--- config.mk ---
export PLATFORM = asap7
export DESIGN_NAME = dbscan_density_accumulator
export DESIGN_NICKNAME = d
export VERILOG_FILES = /design/src/rtl/dbscan_density_accumulator.sv
export SDC_FILE = /design/constraint.sdc
export NUM_CORES = 1
export LEC_CHECK = 0
export ABC_AREA = 1
export BUFFER_PORTS_ARGS = -buffer_cell BUFx2_ASAP7_75t_R
export CAP_MARGIN = 20
export CORE_ASPECT_RATIO = 1.4
export CORE_MARGIN = 0.75
export CORE_UTILIZATION = 40
export CORNER = TC
export CTS_CLUSTER_SIZE = 14
export DETAILED_ROUTE_END_ITERATION = 8
export SYNTH_ARGS = -nofsm -noshare
export SYNTH_HDL_FRONTEND = slang
export SYNTH_SLANG_ARGS = --single-unit
--- constraint.sdc ---
# times in ps, capacitances in fF
create_clock -name clk -period 570 [get_ports clk]
set_input_delay 28.5 -clock clk [delete_from_list [all_inputs] [get_ports clk]]
set_output_delay 28.5 -clock clk [all_outputs]
set_load 0.5 [all_outputs]
--- src/rtl/dbscan_density_accumulator.sv ---
// Per-window neighbour counter and minimum-distance tracker for DBSCAN.
// On each end-of-window pulse it latches a core/noise result, offered to the output routine with valid/ready.
module dbscan_density_accumulator #(
   parameter int W = 16,
   parameter int C = 10
) (
   input  logic         clk,
   input  logic         reset,
   input  logic         start,
   input  logic         final_in,
   input  logic         sample_valid,
   input  logic [W-1:0] sample_dist,
   input  logic [W-1:0] eps,
   input  logic [C-1:0] min_pts,
   output logic         result_valid,
   input  logic         result_ready,
   output logic [C-1:0] neighbour_cnt,
   output logic [W-1:0] min_dist,
   output logic         is_core,
   output logic         sat,
   output logic         overrun
);

   // Handshake: a result transfers on a clock edge where result_valid and result_ready
   // are both high. While result_valid is high the result fields do not change,
   // except when a new window report overwrites them (flagged by overrun).

   typedef enum logic {IDLE, ACCUM} state_t;

   localparam logic [C-1:0] CNT_MAX = '1;
   localparam logic [W-1:0] MIN_INIT = '1;

   state_t       state_q, state_d;
   logic [C-1:0] acc_cnt_q, acc_cnt_d;
   logic [W-1:0] acc_min_q, acc_min_d;
   logic         acc_sat_q, acc_sat_d;
   logic         result_valid_q, result_valid_d;
   logic [C-1:0] neighbour_cnt_q, neighbour_cnt_d;
   logic [W-1:0] min_dist_q, min_dist_d;
   logic         is_core_q, is_core_d;
   logic         sat_q, sat_d;
   logic         overrun_q, overrun_d;

   logic         hit;
   logic [C-1:0] cnt_next;
   logic [W-1:0] min_next;
   logic         sat_next;
   logic         accept;

   always_comb begin
      hit      = sample_valid && (sample_dist <= eps);
      cnt_next = acc_cnt_q;
      sat_next = acc_sat_q;
      if (hit) begin
         if (acc_cnt_q == CNT_MAX) begin
            sat_next = 1'b1;
         end else begin
            cnt_next = acc_cnt_q + C'(1);
         end
      end
      min_next = (sample_valid && (sample_dist < acc_min_q)) ? sample_dist : acc_min_q;
      accept   = result_valid_q && result_ready;
   end

   always_comb begin
      state_d         = state_q;
      acc_cnt_d       = acc_cnt_q;
      acc_min_d       = acc_min_q;
      acc_sat_d       = acc_sat_q;
      result_valid_d  = result_valid_q;
      neighbour_cnt_d = neighbour_cnt_q;
      min_dist_d      = min_dist_q;
      is_core_d       = is_core_q;
      sat_d           = sat_q;
      overrun_d       = overrun_q;

      if (accept) begin
         result_valid_d = 1'b0;
      end

      case (state_q)
         IDLE: begin
            if (start) begin
               state_d = ACCUM;
            end
         end
         ACCUM: begin
            if (final_in) begin
               // The report includes this cycle's sample; the next window starts clean.
               neighbour_cnt_d = cnt_next;
               min_dist_d      = min_next;
               is_core_d       = (cnt_next >= min_pts);
               sat_d           = sat_next;
               result_valid_d  = 1'b1;
               if (result_valid_q && !result_ready) begin
                  overrun_d = 1'b1;
               end
               acc_cnt_d = '0;
               acc_min_d = MIN_INIT;
               acc_sat_d = 1'b0;
            end else begin
               acc_cnt_d = cnt_next;
               acc_min_d = min_next;
               acc_sat_d = sat_next;
            end
         end
         default: state_d = IDLE;
      endcase
   end

   always_ff @(posedge clk) begin
      if (reset) begin
         state_q         <= IDLE;
         acc_cnt_q       <= '0;
         acc_min_q       <= MIN_INIT;
         acc_sat_q       <= 1'b0;
         result_valid_q  <= 1'b0;
         neighbour_cnt_q <= '0;
         min_dist_q      <= MIN_INIT;
         is_core_q       <= 1'b0;
         sat_q           <= 1'b0;
         overrun_q       <= 1'b0;
      end else begin
         state_q         <= state_d;
         acc_cnt_q       <= acc_cnt_d;
         acc_min_q       <= acc_min_d;
         acc_sat_q       <= acc_sat_d;
         result_valid_q  <= result_valid_d;
         neighbour_cnt_q <= neighbour_cnt_d;
         min_dist_q      <= min_dist_d;
         is_core_q       <= is_core_d;
         sat_q           <= sat_d;
         overrun_q       <= overrun_d;
      end
   end

   assign result_valid  = result_valid_q;
   assign neighbour_cnt = neighbour_cnt_q;
   assign min_dist      = min_dist_q;
   assign is_core       = is_core_q;
   assign sat           = sat_q;
   assign overrun       = overrun_q;

endmodule
# Word-level counts from Yosys, hierarchy flattened
# Cells that the tools add are included.
[totals]
regBits = 58
in_bits = 48
out_inout_bits = 30
word_cells = 35
[classes]
n_addsub = 1
magnitude_cmp = 3
eq_ne = 1
mux = 13
n_reduce_logical = 7
[op_table]
columns = ["cell", "count"]
rows = [
  ["16-bit two-way mux", 2],
  ["10-bit two-way mux", 3],
  ["16-bit less-or-equal comparator", 1],
  ["16-bit < comparator", 1],
  ["10-bit by 1-bit adder with 10-bit output, second input constant", 1],
  ["10-bit == test, second input constant", 1],
  ["10-bit >= comparator", 1],
  ["1-bit two-way mux", 8],
  ["1-bit logical AND", 4],
  ["3-bit AND reduction", 1],
  ["2-bit AND reduction", 1],
  ["1-bit zero test", 1],
]

# Logic depth before layout (Yosys ltp)
# Gate-level depths: netlist of run 1.
[logic_depth]
depth_word = 4
mapped_depth = 18
depth_no_buf = 17

# Least setup slack after synthesis of run 1
# Ideal clock, no wire load.
[synth_path]
kind = "reg2reg"
start = "register acc_cnt_q[1]"
end = "register is_core_q, in the netlist is_core"
setup_ps = 20.4
arrival_time_ps = 367.3
t_required_ps = 549.6
slack_ps = 182.3
path_stages_with_launch = 15
n_path_buf = 0
path_cell_list = "DFFHQNx1 NOR3x1 NAND3x1 NOR3x1 NAND2x1 NOR2x1 AOI21x1 NAND2x1 NAND3x1 NAND2x1 NOR2x1 NAND2x2 OAI21x1 OAI21x1 NAND2x2"
[synth_via]
elab_chain_cells = 4
[synth_lines]
columns = ["element", "line", "source"]
rows = [
  ["from (decl)", "34", "logic [C-1:0] acc_cnt_q, acc_cnt_d;"],
  ["from (signal assigned)", "125", "acc_cnt_q <= acc_cnt_d;"],
  ["10-bit by 1-bit adder with 10-bit output or 10-bit == test (tied branches)", "58, 55", ""],
  ["10-bit two-way mux", "55", "if (acc_cnt_q == CNT_MAX) begin"],
  ["10-bit two-way mux (*)", "54", "if (hit) begin"],
  ["10-bit >= comparator (*)", "92", "is_core_d = (cnt_next >= min_pts);"],
  ["to (signal assigned)", "131", "is_core_q <= is_core_d;"],
  ["to (decl)", "40", "logic is_core_q, is_core_d;"],
]
# Mark *: on every way between the ends. The rest lies on a longest branch, timed or not.
# A chain may end at the register's enable or synchronous reset.

# Worst setup path after layout of run 1
# Same ends and word-level chain as after synthesis.

==> impl_table.tex, run 1 <==
\begin{tabular}{lr}
\hline
Metric & Value \\
\hline
\multicolumn{2}{l}{\textbf{Clock network}} \\
\quad Latest clock arrival within the worst-skew pair & 61 ps \\
\quad Maximum clock path buffer count & 2 \\
\quad Buffer type at the clock tree root & BUFx4\_ASAP7\_75t\_R \\
\quad Number of buffers created by CTS & 9 \\
\quad Number of sinks on the clock net & 58 \\
\quad CTS tree & done \\
\quad Clock slew at reported path FFs & 21 ps \\
\quad H-tree Lvls & 3 \\
\quad Post-CTS sizing & 0 \\
\multicolumn{2}{l}{\textbf{Global routing}} \\
\quad Global router's overall resource usage & 7.78\% \\
\quad Grt total ovfl & 0 \\
\quad Global-route wire length before repair & 2.23 mm \\
\quad Maximum number of pins on one net before global-route repair & 47 \\
\quad Vias in the first global route & 4,955 \\
\multicolumn{2}{l}{\textbf{Power}} \\
\quad Power density normalized to cell area & 4020 nW/µm² \\
\quad Max VDD drop & 1410 µV \\
\quad Cell leakage power & 0.0664 µW \\
\multicolumn{2}{l}{\textbf{Synthesis}} \\
\quad Top\_reg\_cell synth & DFFHQNx1\_ASAP7\_75t\_R \\
\quad Synth Warn \# & 1 \\
\quad Synth top cells by count & INVx1\_ASAP7\_75t\_R (112), OAI21x1\_ASAP7\_75t\_R (82), NOR2x1\_ASAP7\_75t\_R (66), DFFHQNx1\_ASAP7\_75t\_R (58), NAND2x1\_ASAP7\_75t\_R (53) \\
\quad Post-Syn Nets & 660 \\
\quad Proportion of synthesized chip area in sequential cells & 24.0\% \\
\quad Cell count after synthesis & 612 \\
\quad Unique cell type count in the Yosys netlist & 35 \\
\quad Post-Synthesis Mean Instance Area & 0.115 µm² \\
\quad Synth top area cells & DFFHQNx1\_ASAP7\_75t\_R (24\%), OAI21x1\_ASAP7\_75t\_R (14\%), NOR2x1\_ASAP7\_75t\_R (8.2\%) \\
\quad Most numerous cell in the Yosys netlist & INVx1\_ASAP7\_75t\_R \\
\quad Total standard cell area after synthesis & 70.4 µm² \\
\quad Register bit total from synthesis & 58 \\
\quad Share of async-settable or async-resettable flops after synthesis & 0\% \\
\quad Top-area cell type share of the netlist area & 24.0\% \\
\quad Most area-hungry cell type in the Yosys netlist & DFFHQNx1\_ASAP7\_75t\_R \\
\multicolumn{2}{l}{\textbf{Timing}} \\
\quad Setup repair after global routing missed its margin & false \\
\quad Worst setup slack after layout & 138 ps \\
\quad Max transition margin & 46.1\% \\
\quad Hold Vio Cnt, Final & 0 \\
\quad Maximum frequency from static timing analysis & 2320 MHz \\
\quad Total Neg Setup Slack & 0 ps \\
\quad Worst clock skew & 4.05 ps \\
\quad Transition time at the pin with the least slew margin & 172 ps \\
\quad Period utilization & 75.7\% \\
\quad Min Tclk post-route & 432 ps \\
\quad Setup violations, final & 0 \\
\quad Total count of max-transition violations in the final report & 0 \\
\multicolumn{2}{l}{\textbf{Routing}} \\
\quad Total via count after detailed routing & 4,956 \\
\quad WL final & 1.34 mm \\
\quad Wl on M2 & 503 µm \\
\quad Post-route DRC violation count & 0 \\
\quad First-pass iteration count of the detailed router & 4 \\
\quad M4 wirelength from detailed routing & 71 µm \\
\quad Via/cell ratio & 6.24 \\
\quad DR iter-0 viols & 83 \\
\quad Detail Route M3 WL & 715 µm \\
\quad Remaining antenna violation count after routing & 0 \\
\quad Routed len/inst & 1.69 µm \\
\multicolumn{2}{l}{\textbf{Placement}} \\
\quad Setup WS pre-CTS & 110 ps \\
\quad HPWL Detailed & 1.10 mm \\
\quad Weighted congestion at the end of routability-driven global placement & 0.537 \\
\quad Number of port buffers & 77 \\
\multicolumn{2}{l}{\textbf{Floorplan}} \\
\quad Starting density of the core & 40.9\% \\
\quad Die X-Extent & 12.7 µm \\
\quad Number of rows in the core area & 57 \\
\quad Floorplan die area & 219 µm² \\
\quad IO Pins & 78 \\
\quad Height of the chip & 17.2 µm \\
\quad Area of the core & 172 µm² \\
\multicolumn{2}{l}{\textbf{Worst setup path}} \\
\quad Data required time at the worst endpoint & 618 ps \\
\quad Register-to-register path setup slack & 138 ps \\
\quad Reg2Reg Depth & 16 \\
\quad Start point of the critical path & acc\_cnt\_q[1]\$\_SDFFE\_PP0P\_ \\
\quad Reg2Reg Capture Point & is\_core\$\_SDFFE\_PP0P\_ \\
\quad Setup Crit Path Kind & reg -> reg \\
\quad Data arrival, critical path & 479 ps \\
\quad Crit Path Max Fanout & 5 \\
\quad R2R Path Start & acc\_cnt\_q[1]\$\_SDFFE\_PP0P\_ \\
\quad Element type at the critical path start & register \\
\quad Capturing element of the worst setup path & is\_core\$\_SDFFE\_PP0P\_ \\
\quad Critical Path End Type & register \\
\multicolumn{2}{l}{\textbf{Run}} \\
\quad Max-capacitance violation count & 0 \\
\multicolumn{2}{l}{\textbf{Final layout}} \\
\quad Multi-input gate area in the final layout & 44.9 µm² \\
\quad Seq. cell area & 16.9 µm² \\
\quad Fraction of final layout cells sized beyond drive strength 1 & 29.6\% \\
\quad Fill cell total of the finished layout & 943 \\
\quad P\&R area growth vs syn & 11.5\% \\
\quad Number of antenna diodes & 0 \\
\quad Count of nets after finishing & 723 \\
\multicolumn{2}{l}{\textbf{Min path}} \\
\quad Hold WC Path Type & in -> reg \\
\multicolumn{2}{l}{\textbf{Run status}} \\
\quad Status & completed \\
\hline
\end{tabular}
## how the worst min path moves through the flow
stage / startpoint / end / slack [ps] / cells past startpoint
after floorplan: start / state_q$_SDFF_PP0_ / 39 / 1
after global placement: min_dist[15]$_SDFFE_PP1P_ / min_dist[15]$_SDFFE_PP1P_ / 54 / 1
after detailed placement: min_dist[15]$_SDFFE_PP1P_ / min_dist[15]$_SDFFE_PP1P_ / 54 / 1
after CTS: start / state_q$_SDFF_PP0_ / 4 / 3
after global routing: start / state_q$_SDFF_PP0_ / 2 / 3
final: start / state_q$_SDFF_PP0_ / 5 / 3
## layout by cell type (no fill, tap or decap)
cell type and instances:
AOI21x1_ASAP7_75t_R 49, OAI21x1_ASAP7_75t_R 82, OR4x1_ASAP7_75t_R 1, XNOR2x2_ASAP7_75t_R 8, BUFx10_ASAP7_75t_R 3, AND3x1_ASAP7_75t_R 2, AOI22x1_ASAP7_75t_R 3, OA21x2_ASAP7_75t_R 18
OA211x2_ASAP7_75t_R 3, BUFx4f_ASAP7_75t_R 1, NAND2x2_ASAP7_75t_R 14, XOR2x1_ASAP7_75t_R 4, OR5x1_ASAP7_75t_R 1, AOI211x1_ASAP7_75t_R 1, INVx1_ASAP7_75t_R 112, OA22x2_ASAP7_75t_R 1
XNOR2x1_ASAP7_75t_R 4, NOR3x1_ASAP7_75t_R 3, BUFx2_ASAP7_75t_R 83, AO21x1_ASAP7_75t_R 14, BUFx6f_ASAP7_75t_R 1, INVx2_ASAP7_75t_R 1, NAND3x1_ASAP7_75t_R 8, AO22x1_ASAP7_75t_R 11
BUFx4_ASAP7_75t_R 9, DFFHQNx1_ASAP7_75t_R 58, AND2x2_ASAP7_75t_R 33, NOR2x2_ASAP7_75t_R 7, NOR2x1_ASAP7_75t_R 66, AND2x4_ASAP7_75t_R 1, XOR2x2_ASAP7_75t_R 11, NAND2x1_ASAP7_75t_R 53
OAI22x1_ASAP7_75t_R 3, INVx4_ASAP7_75t_R 2, BUFx3_ASAP7_75t_R 5, AO32x1_ASAP7_75t_R 4
## critical path: stages (launching register included)
cell,delay [ps]
DFFHQNx1_ASAP7_75t_R,73
NOR3x1_ASAP7_75t_R,42
NAND3x1_ASAP7_75t_R,38
NOR2x1_ASAP7_75t_R,24
NAND2x1_ASAP7_75t_R,24
NOR2x1_ASAP7_75t_R,15
NAND2x1_ASAP7_75t_R,38
NAND2x1_ASAP7_75t_R,22
INVx1_ASAP7_75t_R,15
NOR2x1_ASAP7_75t_R,12
OAI21x1_ASAP7_75t_R,25
NAND2x1_ASAP7_75t_R,14
NOR2x1_ASAP7_75t_R,16
NAND3x1_ASAP7_75t_R,15
NOR2x1_ASAP7_75t_R,14
OAI21x1_ASAP7_75t_R,14
NAND2x2_ASAP7_75t_R,14
## timing repair
action / CTS / global route
endpoints found under the hold margin: 4 / 0
endpoints found under the setup margin: 0 / 0
hold buffers: 3 / 0
setup buffers: 0 / 0
## metal layers
layer	share of wire, %	up-vias	global-route usage, %
M7	0	-	0
M6	0	0	0
M5	3.9	0	2.73
M4	5.3	65	1.77
M3	53	180	17.2
M2	37	2669	15.9
M1	-	2042	-
## per-stage QoR
step / instances / cell area (µm²) / hold slack, ps / power [µW] / utilization [%]
finish: 794 / 78.6 / 5.33 / 316 / 45.7
global route: 794 / 78.6 / 1.96 / 326 / 45.7
CTS: 794 / 78.6 / 3.85 / 318 / 45.7
detailed placement: 775 / 76.5 / 53.8 / 220 / 44.5
global placement: 774 / 76.3 / 53.8 / 218 / 44.4
floorplan: 612 / 70.4 / 39.2 / 207 / -
## cell families after synthesis
kind of cell           count (synthesis)  synth area share (%)
XOR/XNOR                              27                  6.31
AO/OA/AOI/OAI                        189                  30.9
buffers and inverters                149                  12.2
AND/OR/NAND/NOR                      189                  26.5
flip-flops                            58                  24.0
## registers in the layout (all words and copies together), names as in the netlist
signal         cells
acc_min_q         16
neighbour_cnt     10
sat                1
overrun            1
result_valid       1
min_dist          16
state_q            1
acc_sat_q          1
is_core            1
acc_cnt_q         10
## power breakdown
| group | switching (µW) | leakage, µW | total (µW) | internal, µW |
|---|---|---|---|---|
| Sequential | 4.53 | 0.0126 | 130 | 126 |
| Combinational | 51.8 | 0.0515 | 84.1 | 32.3 |
| Clock | 42.7 | 0.00234 | 101 | 58.4 |
| Total | 99.0 | 0.0664 | 316 | 217 |
## final cells by class
type,count,share of cell area [%]
clock buffer,16,2.38
inverter,115,6.53
multi-input combinational,405,57.2
sequential,58,21.5
tap,114,4.23
timing repair buffer,86,8.17
Power figures use the tool's default switching activity.
==> run 2, diff against run 1 <==
==> constraint.sdc (replaced) <==
# times in ps, capacitances in fF
create_clock -name clk -period 450 [get_ports clk]
set_input_delay 22.5 -clock clk [delete_from_list [all_inputs] [get_ports clk]]
set_output_delay 22.5 -clock clk [all_outputs]
set_load 0.5 [all_outputs]
==> impl_table.tex, run 2 (same netlist as run 1, synthesis figures left out) <==
\begin{tabular}{lr}
\hline
Metric & Value \\
\hline
\multicolumn{2}{l}{\textbf{Power}} \\
\quad Power density normalized to cell area & 5590 nW/µm² (+39\%) \\
\quad Pwr Total & 447 µW (+42\%) \\
\quad Sequential share of power & 36.9\% (-4.4 points) \\
\quad Max VDD drop & 2220 µV (+57\%) \\
\quad Fraction of power spent switching nets & 29.6\% (-1.8 points) \\
\quad Comb pwr share & 24.2\% (-2.5 points) \\
\quad Switching power of the nets & 132 µW (+33\%) \\
\quad Internal & 315 µW (+45\%) \\
\quad Cell leakage power & 0.0684 µW (+3.0\%) \\
\quad Clock Power Share & 38.9\% (+6.9 points) \\
\multicolumn{2}{l}{\textbf{Routing}} \\
\quad Detail Route M3 WL & 762 µm (+6.6\%) \\
\quad Wl on M2 & 497 µm (-1.2\%) \\
\quad Routed len/inst & 1.71 µm (+1.1\%) \\
\quad Remaining antenna violation count after routing & 0 (unchanged) \\
\quad WL final & 1.38 mm (+2.5\%) \\
\quad M4 wirelength from detailed routing & 67 µm (-5.6\%) \\
\quad Via/cell ratio & 6.16 (-1.3\%) \\
\quad First-pass iteration count of the detailed router & 3 (-1) \\
\quad Post-route DRC violation count & 0 (unchanged) \\
\quad Total via count after detailed routing & 4,958 (+0.040\%) \\
\quad DR iter-0 viols & 78 (-6.0\%) \\
\multicolumn{2}{l}{\textbf{Clock network}} \\
\quad CTS tree & done \\
\quad Maximum clock path buffer count & 2 (unchanged) \\
\quad Latest clock arrival within the worst-skew pair & 62 ps (about the same) \\
\quad Buffer type at the clock tree root & BUFx4\_ASAP7\_75t\_R \\
\quad Number of buffers created by CTS & 9 (unchanged) \\
\quad Clock slew at reported path FFs & 22 ps (about the same) \\
\quad Setup Fix Bufs, Post-CTS & 0 (unchanged) \\
\quad Number of sinks on the clock net & 58 (unchanged) \\
\quad H-tree Lvls & 3 (unchanged) \\
\multicolumn{2}{l}{\textbf{Timing}} \\
\quad Min Tclk post-route & 424 ps (-7.96 ps) \\
\quad Setup violations, final & 0 (unchanged) \\
\quad Total count of max-transition violations in the final report & 0 (unchanged) \\
\quad Transition time at the pin with the least slew margin & 184 ps (+11.2 ps) \\
\quad Period utilization & 94.2\% (+18 points) \\
\quad Hold Vio Cnt, Final & 0 (unchanged) \\
\quad Worst hold-check slack & 1.69 ps (-3.64 ps) \\
\quad Worst setup slack after layout & 26.2 ps (-112 ps) \\
\quad Worst clock skew & 3.64 ps (-0.401 ps) \\
\quad Total Neg Setup Slack & 0 ps (unchanged) \\
\quad Max transition margin & 42.6\% (-3.5 points) \\
\quad Setup repair after global routing missed its margin & false \\
\quad Maximum frequency from static timing analysis & 2360 MHz (+1.9\%) \\
\multicolumn{2}{l}{\textbf{Min path}} \\
\quad Worst hold stages & 3 (unchanged) \\
\quad Worst hold path startpoint & sample\_dist[11] \\
\quad Hold WC Path Type & in -> reg \\
\quad Worst Hold Path EP & acc\_min\_q[11]\$\_SDFFE\_PP1P\_ \\
\multicolumn{2}{l}{\textbf{Placement}} \\
\quad Weighted congestion at the end of routability-driven global placement & 0.546 (+1.8\%) \\
\quad HPWL Detailed & 1.11 mm (+1.3\%) \\
\quad Setup WS pre-CTS & 24.6 ps (-85.8 ps) \\
\quad Number of port buffers & 77 (unchanged) \\
\quad Number of placed cells counting well taps & 776 (+0.13\%) \\
\multicolumn{2}{l}{\textbf{Worst setup path}} \\
\quad Data required time at the worst endpoint & 507 ps (-111 ps) \\
\quad Crit Path Max Fanout & 5 (unchanged) \\
\quad Slowest stage delay, CP & 72 ps (about the same) \\
\quad Data arrival, critical path & 480 ps (about the same) \\
\quad Reg2Reg Capture Point & is\_core\$\_SDFFE\_PP0P\_ \\
\quad Setup Crit Path Kind & reg -> reg \\
\quad R2R Path Start & acc\_cnt\_q[1]\$\_SDFFE\_PP0P\_ \\
\quad Register-to-register path setup slack & 26 ps (-112 ps) \\
\quad Cell at the slowest stage of the critical path & DFFHQNx1\_ASAP7\_75t\_R \\
\quad Reg2Reg Depth & 15 (-1) \\
\quad Critical Path End Type & register \\
\quad Cell-by-cell listing of the critical path & NOR3x1, NAND3x1, NOR2x1, NAND2x1, NOR2x1, NAND2x1, OAI21x1, NAND2x1, NAND2x2, NAND2x2, AOI21x1, AOI21x1, OAI21x1, OAI21x1, NAND2x2 \\
\quad Element type at the critical path start & register \\
\multicolumn{2}{l}{\textbf{Global routing}} \\
\quad Global-route wire length before repair & 2.32 mm (+4.0\%) \\
\quad Vias in the first global route & 5,149 (+3.9\%) \\
\quad Grt total ovfl & 0 (unchanged) \\
\quad Maximum number of pins on one net before global-route repair & 47 (unchanged) \\
\quad Global router's overall resource usage & 8.07\% (+0.29 points) \\
\multicolumn{2}{l}{\textbf{Floorplan}} \\
\quad Die X-Extent & 12.7 µm (unchanged) \\
\quad Height of the chip & 17.2 µm (unchanged) \\
\quad Floorplan die area & 219 µm² (unchanged) \\
\quad IO Pins & 78 (unchanged) \\
\quad Number of rows in the core area & 57 (unchanged) \\
\quad Area of the core & 172 µm² (unchanged) \\
\quad Starting density of the core & 40.9\% (unchanged) \\
\multicolumn{2}{l}{\textbf{Final layout}} \\
\quad Number of antenna diodes & 0 (unchanged) \\
\quad Multi-input gate area in the final layout & 44.9 µm² (unchanged) \\
\quad P\&R area growth vs syn & 13.6\% \\
\quad Most frequent cells in the layout & INVx1\_ASAP7\_75t\_R (112), BUFx2\_ASAP7\_75t\_R (91), OAI21x1\_ASAP7\_75t\_R (82), NOR2x1\_ASAP7\_75t\_R (66), DFFHQNx1\_ASAP7\_75t\_R (58) \\
\quad Fin cells & 805 (+1.4\%) \\
\quad Seq. cell area & 16.9 µm² (unchanged) \\
\quad Most frequent standard cell in the layout excluding fill and tap cells & INVx1\_ASAP7\_75t\_R \\
\quad Fraction of final layout cells sized beyond drive strength 1 & 30.7\% (+1.1 points) \\
\quad Fill cell total of the finished layout & 952 (+0.95\%) \\
\quad Count of nets after finishing & 734 (+1.5\%) \\
\multicolumn{2}{l}{\textbf{Run}} \\
\quad Max-capacitance violation count & 0 (unchanged) \\
\multicolumn{2}{l}{\textbf{Run status}} \\
\quad Status & completed \\
\hline
\end{tabular}
-- run 2: changes by cell type in the layout (fill, tap and decap cells not counted), sizes merged --
cell,previous run,this run
BUF,102,113
-- run 2: timing repair --
action,in CTS,in global routing
hold buffers,13,0
hold endpoints to repair,21,0
resized for setup,0,0
-- run 2: cell type report --
| type | instances | share of cell area (%) |
|---|---|---|
| tap | 114 | 4.15 |
| timing repair buffer | 97 | 8.96 |
| inverter | 115 | 6.41 |
| multi-input combinational | 405 | 56.1 |
| sequential | 58 | 21.1 |
| clock buffer | 16 | 3.24 |
-- run 2: per-layer routing --
metal | global-route usage, % | part of all wire, % | vias up
M1 | - | - | 2064
M2 | 16.1 | 36 | 2674
M3 | 18.4 | 55 | 162
M4 | 1.69 | 4.9 | 58
M5 | 2.64 | 3.5 | 0
M6 | 0 | 0 | 0
M7 | 0 | 0 | -
-- run 2: how the worst max path moves through the flow --
stage / start / endpoint / slack (ps) / cells after the start
final: acc_cnt_q[1]$_SDFFE_PP0P_ / is_core$_SDFFE_PP0P_ / 26 / 15
after global routing: acc_cnt_q[1]$_SDFFE_PP0P_ / is_core$_SDFFE_PP0P_ / 5 / 15
after CTS: acc_cnt_q[1]$_SDFFE_PP0P_ / is_core$_SDFFE_PP0P_ / 23 / 15
after detailed placement: acc_cnt_q[1]$_SDFFE_PP0P_ / is_core$_SDFFE_PP0P_ / 25 / 14
after global placement: acc_cnt_q[1]$_SDFFE_PP0P_ / is_core$_SDFFE_PP0P_ / 29 / 14
after floorplan: acc_cnt_q[1]$_SDFFE_PP0P_ / is_core$_SDFFE_PP0P_ / 62 / 14
-- run 2: stage by stage --
step,area (µm²),utilization (%)
after floorplan,70.4,-
after global placement,76.5,44.5
after detailed placement,76.5,44.5
after CTS,80.0,46.5
after global routing,80.0,46.5
final,80.0,46.5
-- run 2: critical path, delay by kind of cell, from the launching register on --
kind               cells  cell delay (ps)
DFF                    1               72
AOI/OAI and AO/OA      5               95
and+or+nand+nor       10              249
-- run 2: power by group through the flow --
stage | sequential, µW | clock (µW) | combinational, µW
2_1_floorplan | 170 | 0 | 92.2
3_3_place_gp | 171 | 0 | 106
3_5_place_dp | 171 | 0 | 107
4_1_cts | 165 | 176 | 109
5_1_grt | 165 | 181 | 115
6_report | 165 | 174 | 108
==> run 3, diff against run 2 <==
--- a/config.mk
+++ b/config.mk
@@ -8,12 +8,16 @@
 export ABC_AREA = 1
 export BUFFER_PORTS_ARGS = -buffer_cell BUFx2_ASAP7_75t_R
 export CAP_MARGIN = 20
+export CELL_PAD_IN_SITES_DETAIL_PLACEMENT = 2
+export CELL_PAD_IN_SITES_GLOBAL_PLACEMENT = 2
 export CORE_ASPECT_RATIO = 1.4
 export CORE_MARGIN = 0.75
-export CORE_UTILIZATION = 40
+export CORE_UTILIZATION = 37
 export CORNER = TC
 export CTS_CLUSTER_SIZE = 14
 export DETAILED_ROUTE_END_ITERATION = 8
+export PLACE_DENSITY_LB_ADDON = 0.1
+export RECOVER_POWER = 100
 export SYNTH_ARGS = -nofsm -noshare
 export SYNTH_HDL_FRONTEND = slang
 export SYNTH_SLANG_ARGS = --single-unit
==> impl_table.tex, run 3 (same netlist as run 1, synthesis figures left out) <==
\begin{tabular}{lr}
\hline
Metric & Value \\
\hline
\multicolumn{2}{l}{\textbf{Run status}} \\
\quad Status & completed \\
\multicolumn{2}{l}{\textbf{Placement}} \\
\quad HPWL Detailed & 1.29 mm (+17\%) \\
\quad Number of port buffers & 77 (unchanged) \\
\quad Post-detailed-placement cell area & 76.9 µm² (+0.53\%) \\
\quad Number of placed cells counting well taps & 784 (+1.0\%) \\
\quad Weighted congestion at the end of routability-driven global placement & 0.549 (+0.57\%) \\
\multicolumn{2}{l}{\textbf{Routing}} \\
\quad DR iter-0 viols & 66 (-15\%) \\
\quad Via/cell ratio & 6.11 (-0.83\%) \\
\quad Remaining antenna violation count after routing & 0 (unchanged) \\
\quad Routed len/inst & 1.93 µm (+13\%) \\
\quad WL final & 1.58 mm (+15\%) \\
\quad Total via count after detailed routing & 4,990 (+0.65\%) \\
\quad Post-route DRC violation count & 0 (unchanged) \\
\quad First-pass iteration count of the detailed router & 4 (+1) \\
\multicolumn{2}{l}{\textbf{Timing}} \\
\quad Total count of max-transition violations in the final report & 0 (unchanged) \\
\quad Hold Vio Cnt, Final & 0 (unchanged) \\
\quad Worst hold-check slack & 1.75 ps (+0.0586 ps) \\
\quad Period utilization & 94.1\% (-0.10 points) \\
\quad Worst clock skew & 3.89 ps (+0.245 ps) \\
\quad Setup repair after global routing missed its margin & false \\
\quad Setup violations, final & 0 (unchanged) \\
\quad Maximum frequency from static timing analysis & 2360 MHz (+0.11\%) \\
\quad Min Tclk post-route & 423 ps (-0.449 ps) \\
\quad Transition time at the pin with the least slew margin & 168 ps (-15.2 ps) \\
\quad Max transition margin & 47.4\% (+4.8 points) \\
\quad Total Neg Setup Slack & 0 ps (unchanged) \\
\multicolumn{2}{l}{\textbf{Power}} \\
\quad Cell leakage power & 0.0696 µW (+1.8\%) \\
\quad Internal & 327 µW (+3.8\%) \\
\quad Sequential share of power & 35.5\% (-1.4 points) \\
\quad Max VDD drop & 2010 µV (-9.5\%) \\
\quad Clock Power Share & 41.1\% (+2.2 points) \\
\quad Pwr Total & 465 µW (+3.9\%) \\
\quad Switching power of the nets & 138 µW (+4.2\%) \\
\quad Comb pwr share & 23.4\% (-0.8 points) \\
\quad Fraction of power spent switching nets & 29.6\% (+0.082 points) \\
\quad Power density normalized to cell area & 5750 nW/µm² (+2.9\%) \\
\multicolumn{2}{l}{\textbf{Worst setup path}} \\
\quad Cell at the slowest stage of the critical path & DFFHQNx1\_ASAP7\_75t\_R \\
\quad CP bufs+invs & 0 (unchanged) \\
\quad Cell-by-cell listing of the critical path & NOR3x1, NAND3x1, NOR2x1, NAND2x1, NOR2x1, NAND2x1, OAI21x1, NAND2x1, NAND2x1, NAND2x2, AOI21x1, NAND2x2, NOR2x1, OAI21x1, NAND2x2 \\
\quad Data required time at the worst endpoint & 510 ps (+3 ps) \\
\quad Critical path's most frequent cell & NAND2x1\_ASAP7\_75t\_R \\
\quad Cell family contributing the most delay on the critical path & simple AND/OR/NAND/NOR gates \\
\quad Slowest stage delay, CP & 73 ps (about the same) \\
\quad Data arrival, critical path & 483 ps (+3 ps) \\
\quad Element type at the critical path start & register \\
\quad Crit Path Max Fanout & 5 (unchanged) \\
\quad Setup Crit Path Kind & reg -> reg \\
\quad Critical Path End Type & register \\
\multicolumn{2}{l}{\textbf{Clock network}} \\
\quad H-tree Lvls & 3 (unchanged) \\
\quad CTS tree & done \\
\quad Post-CTS sizing & 0 (unchanged) \\
\quad Maximum clock path buffer count & 2 (unchanged) \\
\quad Number of sinks on the clock net & 58 (unchanged) \\
\quad Clock slew at reported path FFs & 23 ps (about the same) \\
\quad Latest clock arrival within the worst-skew pair & 63 ps (about the same) \\
\quad Buffer type at the clock tree root & BUFx4\_ASAP7\_75t\_R \\
\quad Number of buffers created by CTS & 9 (unchanged) \\
\multicolumn{2}{l}{\textbf{Global routing}} \\
\quad Maximum number of pins on one net before global-route repair & 35 (-26\%) \\
\quad Vias in the first global route & 5,383 (+4.5\%) \\
\quad Global router's overall resource usage & 8.41\% (+0.34 points) \\
\quad Grt total ovfl & 0 (unchanged) \\
\quad Global-route wire length before repair & 2.55 mm (+9.7\%) \\
\multicolumn{2}{l}{\textbf{Run}} \\
\quad Max-capacitance violation count & 0 (unchanged) \\
\multicolumn{2}{l}{\textbf{Floorplan}} \\
\quad IO Pins & 78 (unchanged) \\
\quad Area of the core & 188 µm² (+9.3\%) \\
\quad Number of rows in the core area & 60 (+5.3\%) \\
\quad Floorplan die area & 235 µm² (+7.2\%) \\
\quad Starting density of the core & 37.4\% (-3.5 points) \\
\quad Die X-Extent & 13.2 µm (+3.5\%) \\
\quad Height of the chip & 17.8 µm (+3.6\%) \\
\multicolumn{2}{l}{\textbf{Final layout}} \\
\quad Post-route cell area & 80.8 µm² (+1.0\%) \\
\quad Most frequent cells in the layout & INVx1\_ASAP7\_75t\_R (112), BUFx2\_ASAP7\_75t\_R (94), OAI21x1\_ASAP7\_75t\_R (82), NOR2x1\_ASAP7\_75t\_R (66), DFFHQNx1\_ASAP7\_75t\_R (58) \\
\quad Count of nets after finishing & 740 (+0.82\%) \\
\quad Fraction of final layout cells sized beyond drive strength 1 & 31.1\% (+0.45 points) \\
\quad Fin cells & 817 (+1.5\%) \\
\quad Most frequent standard cell in the layout excluding fill and tap cells & INVx1\_ASAP7\_75t\_R \\
\quad Number of antenna diodes & 0 (unchanged) \\
\quad P\&R area growth vs syn & 14.8\% \\
\multicolumn{2}{l}{\textbf{Min path}} \\
\quad Hold WC Path Type & in -> reg \\
\hline
\end{tabular}
-- run 3: worst min-delay path, stage by stage --
cell	delay [ps]
BUFx2_ASAP7_75t_R	25
OAI21x1_ASAP7_75t_R	23
OAI21x1_ASAP7_75t_R	9
-- run 3: worst paths after layout --
path                                           startpoint                         end  slack [ps]  depth (start not counted)
worst max register to register  acc_cnt_q[2]$_SDFFE_PP0P_        is_core$_SDFFE_PP0P_          27                         15
worst min register to register  min_dist[15]$_SDFFE_PP1P_   min_dist[15]$_SDFFE_PP1P_          55                          1
worst max-delay path            acc_cnt_q[2]$_SDFFE_PP0P_        is_core$_SDFFE_PP0P_          27                         15
worst min-delay path                      sample_dist[11]  acc_min_q[11]$_SDFFE_PP1P_           2                          3
-- run 3: final cells by class --
cell class,instances,area (µm²)
timing repair buffer,103,7.64
multi-input combinational,405,44.8
fill,1306,107
sequential,58,16.9
clock inverter,1,0.117
inverter,115,5.13
tap,120,3.50
clock buffer,15,2.76
-- run 3: power groups by stage --
| stage | Clock (µW) | Sequential [µW] | Combinational (µW) |
|---|---|---|---|
| 6_report | 191 | 165 | 109 |
| 5_1_grt | 198 | 165 | 115 |
| 4_1_cts | 193 | 165 | 111 |
| 3_5_place_dp | 0 | 171 | 108 |
| 3_3_place_gp | 0 | 171 | 107 |
| 2_1_floorplan | 0 | 170 | 92.2 |
-- run 3: timing repair --
action	4_1_cts	5_1_grt
hold endpoints to repair	21	1
setup buffers	0	3
setup endpoints to repair	0	1
hold buffers	13	1
-- run 3: through the flow --
stage	setup slack [ps]	util, %
after floorplan	62.3	-
final	26.7	43.0
after CTS	14.8	42.9
after detailed placement	19.7	40.9
after global routing	0.996	43.0
after global placement	22.7	40.9
-- run 3: per-layer routing --
layer  wire length [µm]  global-route usage [%]  part of all wire [%]
M2                  577                    15.8                    37
M3                  909                    20.7                    58
M4                   44                    1.35                   2.8
M5                   44                    2.34                   2.8
M6                    0                       0                     0
M7                    0                       0                     0
